### src/rtl/if_pc_ras.sv
// Fetch program counter with sequential/branch/redirect next-PC selection,
// target alignment, and an optional circular return-address stack (IF_PC_RAS_EN).
module if_pc_ras #(
    parameter int ADDR_W      = 16,
    parameter int INSTR_BYTES = 2,
    parameter int RESET_VEC   = 0,
    parameter int RAS_DEPTH   = 4
) (
    input  logic                           clk,
    input  logic                           rst,
    input  logic                           pc_en,
    input  logic                           redirect,
    input  logic [ADDR_W-1:0]              redirect_addr,
    input  logic                           branch_taken,
    input  logic [ADDR_W-1:0]              branch_addr,
    input  logic                           is_call,
    input  logic                           is_ret,
    output logic [ADDR_W-1:0]              pc_addr,
    output logic                           addr_misaligned,
    output logic [$clog2(RAS_DEPTH):0]     ras_count,
    output logic                           ras_overflow,
    output logic                           ras_underflow
);

    localparam int PTR_W = $clog2(RAS_DEPTH);
    localparam int CNT_W = PTR_W + 1;
    localparam logic [ADDR_W-1:0] STEP     = ADDR_W'(INSTR_BYTES);
    localparam logic [ADDR_W-1:0] LOW_MASK = ADDR_W'(INSTR_BYTES - 1);

    logic [ADDR_W-1:0] seq_pc;
    logic [ADDR_W-1:0] target;
    logic [ADDR_W-1:0] pc_next;
    logic              load;
    logic              misaligned_next;

    assign seq_pc = pc_addr + STEP;

`ifdef IF_PC_RAS_EN
    logic [ADDR_W-1:0] ras_mem [RAS_DEPTH];
    logic [PTR_W-1:0]  ras_ptr;   // next free slot; oldest entry when full
    logic [PTR_W-1:0]  top_idx;
    logic              ras_empty;
    logic              ras_full;
    logic              push;
    logic              pop;
    logic              underflow_next;

    assign top_idx   = ras_ptr - PTR_W'(1);
    assign ras_empty = (ras_count == '0);
    assign ras_full  = (ras_count == CNT_W'(RAS_DEPTH));
`endif

    // NOTE: every signal gets a default before the branches so no latch is inferred.
    always_comb begin
        load    = 1'b0;
        target  = branch_addr;
        pc_next = pc_addr;
`ifdef IF_PC_RAS_EN
        push           = 1'b0;
        pop            = 1'b0;
        underflow_next = 1'b0;
`endif
        if (redirect) begin
            load   = 1'b1;
            target = redirect_addr;
        end else if (pc_en) begin
            pc_next = seq_pc;
`ifdef IF_PC_RAS_EN
            if (is_ret && !ras_empty) begin
                // Pop (and re-push when paired with a call) from the stack top.
                pop    = 1'b1;
                push   = is_call;
                load   = 1'b1;
                target = ras_mem[top_idx];
            end else begin
                underflow_next = is_ret;
                push           = is_call;
                load           = is_call || branch_taken;
            end
`else
            load = branch_taken;
`endif
        end
        if (load) pc_next = target & ~LOW_MASK;
    end

    assign misaligned_next = load && ((target & LOW_MASK) != '0);

    // NOTE: sequential state uses non-blocking assignments only.
    always_ff @(posedge clk) begin
        if (rst) begin
            pc_addr         <= ADDR_W'(RESET_VEC);
            addr_misaligned <= 1'b0;
        end else begin
            pc_addr         <= pc_next;
            addr_misaligned <= misaligned_next;
        end
    end

`ifdef IF_PC_RAS_EN
    always_ff @(posedge clk) begin
        if (rst) begin
            ras_ptr       <= '0;
            ras_count     <= '0;
            ras_overflow  <= 1'b0;
            ras_underflow <= 1'b0;
        end else begin
            ras_overflow  <= push && !pop && ras_full;
            ras_underflow <= underflow_next;
            case ({push, pop})
                2'b10: begin
                    ras_ptr <= ras_ptr + PTR_W'(1);
                    if (!ras_full) ras_count <= ras_count + CNT_W'(1);
                end
                2'b01: begin
                    ras_ptr   <= top_idx;
                    ras_count <= ras_count - CNT_W'(1);
                end
                default: ;
            endcase
        end
    end

    // NOTE: stack storage has no reset; the count and pointer alone define validity.
    always_ff @(posedge clk) begin
        if (!rst && push) ras_mem[pop ? top_idx : ras_ptr] <= seq_pc;
    end
`else
    logic unused_ras_inputs;
    assign unused_ras_inputs = is_call | is_ret;
    assign ras_count     = '0;
    assign ras_overflow  = 1'b0;
    assign ras_underflow = 1'b0;
`endif

endmodule

### config.mk
export PLATFORM = asap7
export DESIGN_NAME = if_pc_ras
export DESIGN_NICKNAME = d
export VERILOG_FILES = /design/src/rtl/if_pc_ras.sv
export SDC_FILE = /design/constraint.sdc
export NUM_CORES = 1
export LEC_CHECK = 0
export ABC_CLOCK_PERIOD_IN_PS = 390
export BUFFER_PORTS_ARGS = -buffer_cell BUFx2_ASAP7_75t_R
export CELL_PAD_IN_SITES_DETAIL_PLACEMENT = 0
export CELL_PAD_IN_SITES_GLOBAL_PLACEMENT = 2
export CORE_AREA = 1 1 9.9 10.1
export CORNER = WC
export CTS_CLUSTER_SIZE = 14
export DETAILED_ROUTE_END_ITERATION = 7
export DIE_AREA = 0 0 10.9 11.1
export PLACE_DENSITY_LB_ADDON = 0.1
export SYNTH_ARGS = -nofsm -noshare
export SYNTH_HDL_FRONTEND = slang
export SYNTH_SLANG_ARGS = --single-unit
### constraint.sdc
# times in ps, capacitances in fF
create_clock -name clk -period 390 [get_ports clk]
set_input_delay 19.5 -clock clk [delete_from_list [all_inputs] [get_ports clk]]
set_output_delay 19.5 -clock clk [all_outputs]
set_load 3 [all_outputs]
==> reports/metrics.cfg, run 1 <==
[outcome]
status = finished clean

[route]
drtIter0Drc = 34
drt_first_pass_iters = 3
wl_m2_um = 252
wire_per_inst_um = 1.90
viasPerCell = 5.94
dr_wl_m3_um = 258
num_vias = 1817
finalWirelength_um = 581
ant_nets = 0
drc_errors = 0
wl_m4_um = 44

[critical_path]
crit_path_top_delay_cell = OR4x2
path_cells = OR4x2 -> OR4x1 -> OR5x1 -> NAND3x1
required_ps = 438
crit_fanout = 8
worst-r2r-cell-count = 4
cp-end-kind = flip-flop
endpoint = pc_addr[15]$_SDFFE_PP0P_
r2r-end = pc_addr[15]$_SDFFE_PP0P_
worstSetupStartpointType = flip-flop
slowest_delay_ps = 92
crit_start = pc_addr[1]$_SDFFE_PP0P_
worstSetupPathType = reg2reg
rrSetupSlack_ps = 12
worstPathArrival_ps = 426
timing.rr.start = pc_addr[1]$_SDFFE_PP0P_

[final_layout]
fin_util = 0.322
n_fill_cell = 436
drive_gt1_frac = 0.479
finalInstanceArea_um2 = 25.4
syn2layout_area_growth_pct = 33.3
diodes = 0
seq_area_um2 = 4.67
multi_input_area_um2 = 11.8
nets = 280

[cts]
ctsHtreeMaxLevel = 1
cts_max_path_buffers = 2
clock_sinks = 16
clk_latency_ps = 69
cts_tree = done
cts_buffers = 3
clkSlewWorstSetupHoldPaths_ps = 53
clockRootBuffer = BUFx2

[floorplanning]
io_pins = 61
die_w_um = 10.9
die-area_um2 = 121
rows = 33
die_h_um = 11.1
start_util = 0.242
core_area_um2 = 78.9

[job]
drv_cap = 0

[sta]
setup_violations = 0
max_slew_margin = 0.542
setup_tns_ps = 0
report.final.slew_viol_count = 0
holdWs_ps = 0.774
worstMarginPinSlew_ps = 147
min_period_over_period = 0.969
fin_skew_ps = 5.92
grt_setup_unrepaired = false
final-hold-violation-count = 0
fin_crit_ps = 378
fmax_mhz = 2650
fin_ws_ps = 12.1

[global_route]
grt_overflow = 0
grt_pass1_wl_um = 884
grt_util_all_layers = 0.0579
grt_max_degree = 13
grt_pass1_vias = 1786

[logic_synthesis]
synth_flop_cell = DFFHQNx1
synthArstFlopShare = 0
synth_cell_types = 28
syn_avg_cell_area_um2 = 0.108
ys_top_cells_by_count = AO21x1, INVx1, BUFx2, DFFHQNx1, AND2x2
syn_inst = 177
synth_top_cell_by_area = DFFHQNx1
synth_warnings = 1
syn_area_um2 = 19.1
synth_seq_cells = 16
yosysMostFrequentCell = AO21x1
yosysSeqAreaShare = 0.244
synthTopCellsByArea = DFFHQNx1, AO21x1, BUFx2
synth_top_area_frac = 0.244

[placed_design]
gp_congestion = 0.534
dpl.hpwl_um = 446
port-buffer-count = 52
placed_cell_area_um2 = 24.7
dp_slack_ps = 0.961

[power]
intPower_mw = 0.0704
max-vdd-ir-drop_uv = 733
p_switching_mw = 0.0359
power_density_nw_per_um2 = 4190
seqPwrFrac = 0.407
p_comb_frac = 0.367
power.leakage_nw = 284
swShare = 0.337
clkPwrFrac = 0.226

[min_path]
hp-class = in2reg

worst max-delay path, delay by kind of cell (launching register included):
family        cells  cell delay (ps)
flops             1               91
simple gates      4              264
logic make-up after synthesis:
| family | share of synthesized area |
|---|---|
| compound gates | 0.364 |
| xor+xnor | 0.0168 |
| buf+inv | 0.138 |
| flops | 0.244 |
| other cells | 0.00229 |
| simple gates | 0.235 |
placed cells by master (no fill, tap or decap), drive strengths merged:
| cell type | n |
|---|---|
| AND2 | 12 |
| AND3 | 1 |
| AND4 | 2 |
| AO21 | 27 |
| AO22 | 1 |
| AO221 | 4 |
| AO32 | 2 |
| AO33 | 1 |
| AOI21 | 7 |
| AOI211 | 1 |
| AOI22 | 1 |
| BUF | 78 |
| DFFHQN | 16 |
| INV | 25 |
| NAND2 | 7 |
| NAND3 | 1 |
| NOR2 | 3 |
| OA21 | 7 |
| OA211 | 8 |
| OAI21 | 6 |
| OR2 | 6 |
| OR3 | 7 |
| OR4 | 6 |
| OR5 | 3 |
| TIELO | 6 |
| XNOR2 | 2 |
cell type report:
type | instances | area share
flip-flops and latches | 16 | 0.183
tie cells | 6 | 0.0103
well taps | 66 | 0.0756
repair buffers | 74 | 0.213
multi-input cells | 115 | 0.462
clock buffers | 4 | 0.0132
inverters | 25 | 0.0430
flip-flops by register name (all words and copies together) (netlist names):
register and cells:
addr_misaligned 1, pc_addr 15
metrics by stage:
stage | power [mW] | instances
floorplan | 0.0724 | 182
global placement | 0.0838 | 297
detailed placement | 0.0840 | 297
CTS | 0.107 | 304
global route | 0.111 | 306
finish | 0.107 | 306
worst min-delay path by stage:
stage                                 from                      end  cells past startpoint
after floorplan           redirect_addr[1]  pc_addr[1]$_SDFFE_PP0P_                      1
after global placement    redirect_addr[1]  pc_addr[1]$_SDFFE_PP0P_                      2
after detailed placement  redirect_addr[1]  pc_addr[1]$_SDFFE_PP0P_                      2
after CTS                 redirect_addr[4]  pc_addr[4]$_SDFFE_PP0P_                      4
after global routing      redirect_addr[1]  pc_addr[1]$_SDFFE_PP0P_                      3
final                     redirect_addr[4]  pc_addr[4]$_SDFFE_PP0P_                      4
metal layers:
metal | vias to the layer above | share of wire | track usage
M1 | 729 | - | -
M4 | 31 | 0.076 | 0.0214
M2 | 964 | 0.43 | 0.132
M7 | - | 0 | 0
M6 | 0 | 0 | 0
M5 | 0 | 0.041 | 0.0181
M3 | 93 | 0.44 | 0.110
repair_timing:
action / in CTS / in global routing
gates cloned: 0 / 0
pin swaps: 0 / 3
setup buffers: 0 / 2
resized for setup: 1 / 1
endpoints found under the setup margin: 4 / 4
hold buffers: 3 / 0
endpoints found under the hold margin: 5 / 0
power groups by stage:
stage	clock (mW)	combinational, mW	sequential [mW]
floorplan	0	0.0269	0.0455
global placement	0	0.0387	0.0451
detailed placement	0	0.0390	0.0451
CTS	0.0244	0.0395	0.0435
global route	0.0257	0.0414	0.0437
finish	0.0241	0.0391	0.0434
Power figures use the tool's default switching activity.
==> run 2, diff against run 1 <==
- CORE_AREA: 1 1 9.9 10.1 -> 1 1 9.5 10.5
- DIE_AREA: 0 0 10.9 11.1 -> 0 0 10.5 11.5
==> reports/metrics.cfg, run 2 (same netlist as run 1, synthesis figures left out) <==
[critical_path]
crit_fanout = 7  ; -1
worstSetupPathType = reg2reg
worstSetupStartpointType = flip-flop
required_ps = 437  ; about the same
worstPathArrival_ps = 424  ; -2 ps
cp-end-kind = flip-flop

[outcome]
status = finished clean

[cts]
ctsHtreeMaxLevel = 1  ; unchanged
clock_sinks = 16  ; unchanged
cts_max_path_buffers = 2  ; unchanged
clockRootBuffer = BUFx2
clk_latency_ps = 67  ; -2 ps
cts_buffers = 3  ; unchanged
clkSlewWorstSetupHoldPaths_ps = 51  ; -2 ps
cts_tree = done

[min_path]
hp-class = in2reg

[final_layout]
final_cell_mix = BUFx2, AO21x1, INVx1
largest_reg_flops = 15  ; unchanged
nets = 281  ; +0.36%
reg_top3 = pc_addr (15), addr_misaligned (1)
diodes = 0  ; unchanged
layoutNonFillerInstCount = 309  ; +0.98%
final_common_cell = BUFx2
syn2layout_area_growth_pct = 34.1
drive_gt1_frac = 0.477  ; -0.00199
regMostFlops = pc_addr

[power]
max-vdd-ir-drop_uv = 783  ; +6.8%
total_power_mw = 0.106  ; -0.93%
power.leakage_nw = 286  ; +0.65%
power_density_nw_per_um2 = 4130  ; -1.5%

[global_route]
grt_util_all_layers = 0.0583  ; +0.000360
grt_pass1_vias = 1842  ; +3.1%
grt_max_degree = 13  ; unchanged
grt_pass1_wl_um = 899  ; +1.7%
grt_overflow = 0  ; unchanged

[floorplanning]
io_pins = 61  ; unchanged
rows = 34  ; +3.0%
start_util = 0.247  ; +0.00493
die-area_um2 = 121  ; -0.20%
die_h_um = 11.5  ; +3.6%
core_area_um2 = 77.3  ; -2.0%
die_w_um = 10.5  ; -3.7%

[placed_design]
gp_congestion = 0.516  ; -3.3%
port-buffer-count = 52  ; unchanged
dp.cells = 300  ; +1.0%
dpl.hpwl_um = 451  ; +1.1%

[route]
num_vias = 1778  ; -2.1%
drc_errors = 0  ; unchanged
drt_first_pass_iters = 3  ; unchanged
viasPerCell = 5.75  ; -3.1%
finalWirelength_um = 562  ; -3.3%
drtIter0Drc = 26  ; -24%
wire_per_inst_um = 1.82  ; -4.2%
ant_nets = 0  ; unchanged

[sta]
final-hold-violation-count = 0  ; unchanged
fmax_mhz = 2660  ; +0.46%
min_period_over_period = 0.965  ; -0.00446
fin_crit_ps = 376  ; -1.74 ps
grt_setup_unrepaired = true
worstMarginPinSlew_ps = 160  ; +13.1 ps
setup_violations = 0  ; unchanged
report.final.slew_viol_count = 0  ; unchanged
max_slew_margin = 0.501  ; -0.0409
fin_skew_ps = 7.07  ; +1.15 ps
holdWs_ps = 4.64  ; +3.87 ps

[job]
drv_cap = 0  ; unchanged

run 2: cell count changes in the layout (fill, tap and decap cells not counted), sizes merged:
cell  delta
BUF      +1
run 2: critical path, cell delays in order, from the launching register on:
cell,delay [ps]
DFFHQNx1,89
OR4x1,89
OR4x1,79
OR5x1,76
NAND3x1,23
run 2: routing by layer:
layer,wire length [um],vias up,global-route usage
M6,0,0,0
M1,-,731,-
M2,210,903,0.119
M7,0,-,0
M4,45,37,0.0207
M3,262,107,0.115
M5,45,0,0.0304
run 2: worst paths after layout:
check | from | to | slack (ps) | cells past startpoint
hold reg to reg | pc_addr[15]$_SDFFE_PP0P_ | pc_addr[15]$_SDFFE_PP0P_ | 106 | 2
setup reg to reg | pc_addr[1]$_SDFFE_PP0P_ | pc_addr[15]$_SDFFE_PP0P_ | 14 | 4
setup / recovery | pc_addr[1]$_SDFFE_PP0P_ | pc_addr[15]$_SDFFE_PP0P_ | 14 | 4
hold / removal | branch_addr[3] | pc_addr[3]$_SDFFE_PP0P_ | 5 | 4
run 2: layout make-up:
| class | instances | area (um2) |
|---|---|---|
| fillers | 426 | 51.7 |
| multi-input cells | 115 | 11.7 |
| repair buffers | 75 | 5.51 |
| flip-flops and latches | 16 | 4.67 |
| well taps | 68 | 1.98 |
| inverters | 25 | 1.09 |
| clock buffers | 4 | 0.335 |
| tie cells | 6 | 0.262 |
run 2: where the power goes:
group | total (mW) | switching, mW | internal [mW]
clock | 0.0230 | 0.0132 | 0.00981
sequential | 0.0436 | 0.00196 | 0.0416
combinational | 0.0391 | 0.0196 | 0.0193
run 2: metrics by stage:
step / TNS [ps] / worst slack [ps] / instance area (um2) / utilization
after global placement: 0 / 12.9 / 24.9 / 0.322
after global routing: -1.64 / -1.64 / 25.6 / 0.331
after CTS: 0 / 3.92 / 25.4 / 0.328
final: 0 / 13.8 / 25.6 / 0.331
after floorplan: -32.2 / -15.3 / 19.3 / -
after detailed placement: 0 / 10.4 / 24.9 / 0.322
run 2: what timing repair did:
| item | 4_1_cts | 5_1_grt |
|---|---|---|
| setup buffers | 0 | 2 |
| hold buffers | 2 | 1 |
| resized for setup | 0 | 1 |
| setup endpoints to repair | 0 | 3 |
| hold endpoints to repair | 4 | 1 |
==> run 3, diff against run 2 <==
- BUFFER_PORTS_ARGS: -buffer_cell BUFx2_ASAP7_75t_R -> default
- CORE_AREA: 1 1 9.5 10.5 -> 1 1 8.5 9.4
- DIE_AREA: 0 0 10.5 11.5 -> 0 0 9.5 10.4
- DONT_BUFFER_PORTS: default -> 1
- GPL_ROUTABILITY_DRIVEN: default -> 0
- REMOVE_ABC_BUFFERS: default -> 1
==> reports/metrics.cfg, run 3 (same netlist as run 1, synthesis figures left out) <==
[outcome]
status = finished clean

[cts]
post-cts-setup-buffers = 0  ; unchanged
cts_max_path_buffers = 2  ; unchanged
clk_latency_ps = 66  ; about the same
clockRootBuffer = BUFx2
clock_sinks = 16  ; unchanged
cts_tree = done
ctsHtreeMaxLevel = 1  ; unchanged
cts_buffers = 3  ; unchanged
clkSlewWorstSetupHoldPaths_ps = 49  ; -2 ps

[global_route]
grt_pass1_vias = 1652  ; -10%
grt_util_all_layers = 0.0664  ; +0.00810
grt_max_degree = 19  ; +6
grt_pass1_wl_um = 805  ; -10%
grt_overflow = 0  ; unchanged

[final_layout]
final_cell_mix = BUFx2, AO21x1, INVx1
syn2layout_area_growth_pct = 15.6
diodes = 0  ; unchanged
finalInstanceArea_um2 = 22.1  ; -14%
nets = 236  ; -16%
fin_util = 0.365  ; +0.0346
largest_reg_flops = 15  ; unchanged
reg_top3 = pc_addr (15), addr_misaligned (1)
regMostFlops = pc_addr
final_common_cell = BUFx2
drive_gt1_frac = 0.362  ; -0.115

[route]
wire_per_inst_um = 2.07  ; +14%
dr_wl_m3_um = 231  ; -12%
drtIter0Drc = 33  ; +27%
num_vias = 1661  ; -6.6%
viasPerCell = 6.49  ; +13%
drc_errors = 0  ; unchanged
wl_m2_um = 214  ; +1.9%
ant_nets = 0  ; unchanged
drt_first_pass_iters = 2  ; -1
wl_m4_um = 50  ; +11%
finalWirelength_um = 531  ; -5.5%

[floorplanning]
core_area_um2 = 60.4  ; -22%
io_pins = 61  ; unchanged
die_w_um = 9.50  ; -9.5%
rows = 30  ; -12%
start_util = 0.316  ; +0.0694
die-area_um2 = 98.8  ; -18%
die_h_um = 10.4  ; -9.6%

[critical_path]
rrSetupSlack_ps = 11  ; -3 ps
crit_start = pc_addr[3]$_SDFFE_PP0P_
required_ps = 437  ; about the same
endpoint = pc_addr[15]$_SDFFE_PP0P_
crit_fanout = 7  ; unchanged
r2r-end = pc_addr[15]$_SDFFE_PP0P_
cp-end-kind = flip-flop
worst-r2r-cell-count = 4  ; unchanged
worstSetupPathType = reg2reg
timing.rr.start = pc_addr[3]$_SDFFE_PP0P_
worstPathArrival_ps = 426  ; +2 ps
worstSetupStartpointType = flip-flop

[sta]
worstMarginPinSlew_ps = 208  ; +48.7 ps
grt_setup_unrepaired = false
setup_violations = 0  ; unchanged
final-hold-violation-count = 0  ; unchanged
max_slew_margin = 0.349  ; -0.152
min_period_over_period = 0.971  ; +0.00683
report.final.slew_viol_count = 0  ; unchanged
fmax_mhz = 2640  ; -0.70%
fin_crit_ps = 379  ; +2.66 ps
fin_skew_ps = 4.06  ; -3.01 ps

[power]
clkPwrFrac = 0.235  ; +0.018
p_switching_mw = 0.0318  ; -8.4%
p_comb_frac = 0.320  ; -0.050
power.leakage_nw = 233  ; -19%
seqPwrFrac = 0.444  ; +0.031
max-vdd-ir-drop_uv = 789  ; +0.74%
swShare = 0.324  ; -0.00402
power_density_nw_per_um2 = 4440  ; +7.6%
intPower_mw = 0.0659  ; -6.7%

[min_path]
hp-start = rst
hp-class = in2reg

[job]
drv_cap = 0  ; unchanged

[placed_design]
dpl.hpwl_um = 376  ; -17%
placed_cell_area_um2 = 20.3  ; -18%
port-buffer-count = 0  ; -100%

-- run 3: worst max-delay path, cell delays in order, from the launching register on --
cell,delay [ps]
DFFHQNx1,89
OR4x2,90
OR4x1,75
OR5x1,82
NAND3x1,22
-- run 3: repair_timing --
action | 4_1_cts | 5_1_grt
gates resized for setup | 0 | 1
setup endpoints to repair | 0 | 5
hold endpoints to repair | 10 | 0
hold buffers | 19 | 0
-- run 3: area by class of cell --
type / instances / area [um2]
Clock buffer: 4 / 0.335
Timing Repair Buffer: 30 / 2.20
Fill cell: 354 / 38.3
Tie cell: 6 / 0.262
Tap cell: 60 / 1.75
Inverter: 25 / 1.09
Sequential cell: 16 / 4.67
Multi-Input combinational cell: 115 / 11.8
-- run 3: worst min-delay path by stage --
| stage | depth (start not counted) | slack, ps | endpoint |
|---|---|---|---|
| after floorplan | 1 | 11 | pc_addr[6]$_SDFFE_PP0P_ |
| after global placement | 1 | 13 | pc_addr[8]$_SDFFE_PP0P_ |
| final | 2 | 3 | pc_addr[12]$_SDFFE_PP0P_ |
| after detailed placement | 1 | 13 | pc_addr[8]$_SDFFE_PP0P_ |
| after global routing | 3 | 3 | pc_addr[14]$_SDFFE_PP0P_ |
| after CTS | 2 | 3 | pc_addr[12]$_SDFFE_PP0P_ |
-- run 3: layer usage --
metal  global-route usage  part of all wire  vias to the layer above
M7                      0                 0                        -
M6                      0                 0                        0
M5                 0.0275             0.064                        0
M4                 0.0340             0.094                       32
M3                  0.121              0.44                       88
M2                  0.144              0.40                      900
M1                      -                 -                      641
-- run 3: metrics by stage --
stage,hold WS [ps],total power [mW],cells,setup WS [ps],TNS [ps]
3_3_place_gp,13.0,0.0726,233,12.0,0
6_report,3.46,0.0980,256,11.1,0
2_1_floorplan,10.8,0.0684,162,-15.0,-29.4
3_5_place_dp,13.4,0.0728,233,6.52,0
4_1_cts,2.73,0.0988,256,5.36,0
5_1_grt,3.41,0.101,256,0.854,0
-- run 3: power groups by stage --
stage          registers (mW)  clock network [mW]  logic (mW)
2_1_floorplan          0.0455                   0      0.0229
3_3_place_gp           0.0451                   0      0.0275
3_5_place_dp           0.0450                   0      0.0278
4_1_cts                0.0435              0.0236      0.0317
5_1_grt                0.0437              0.0245      0.0333
6_report               0.0435              0.0231      0.0314
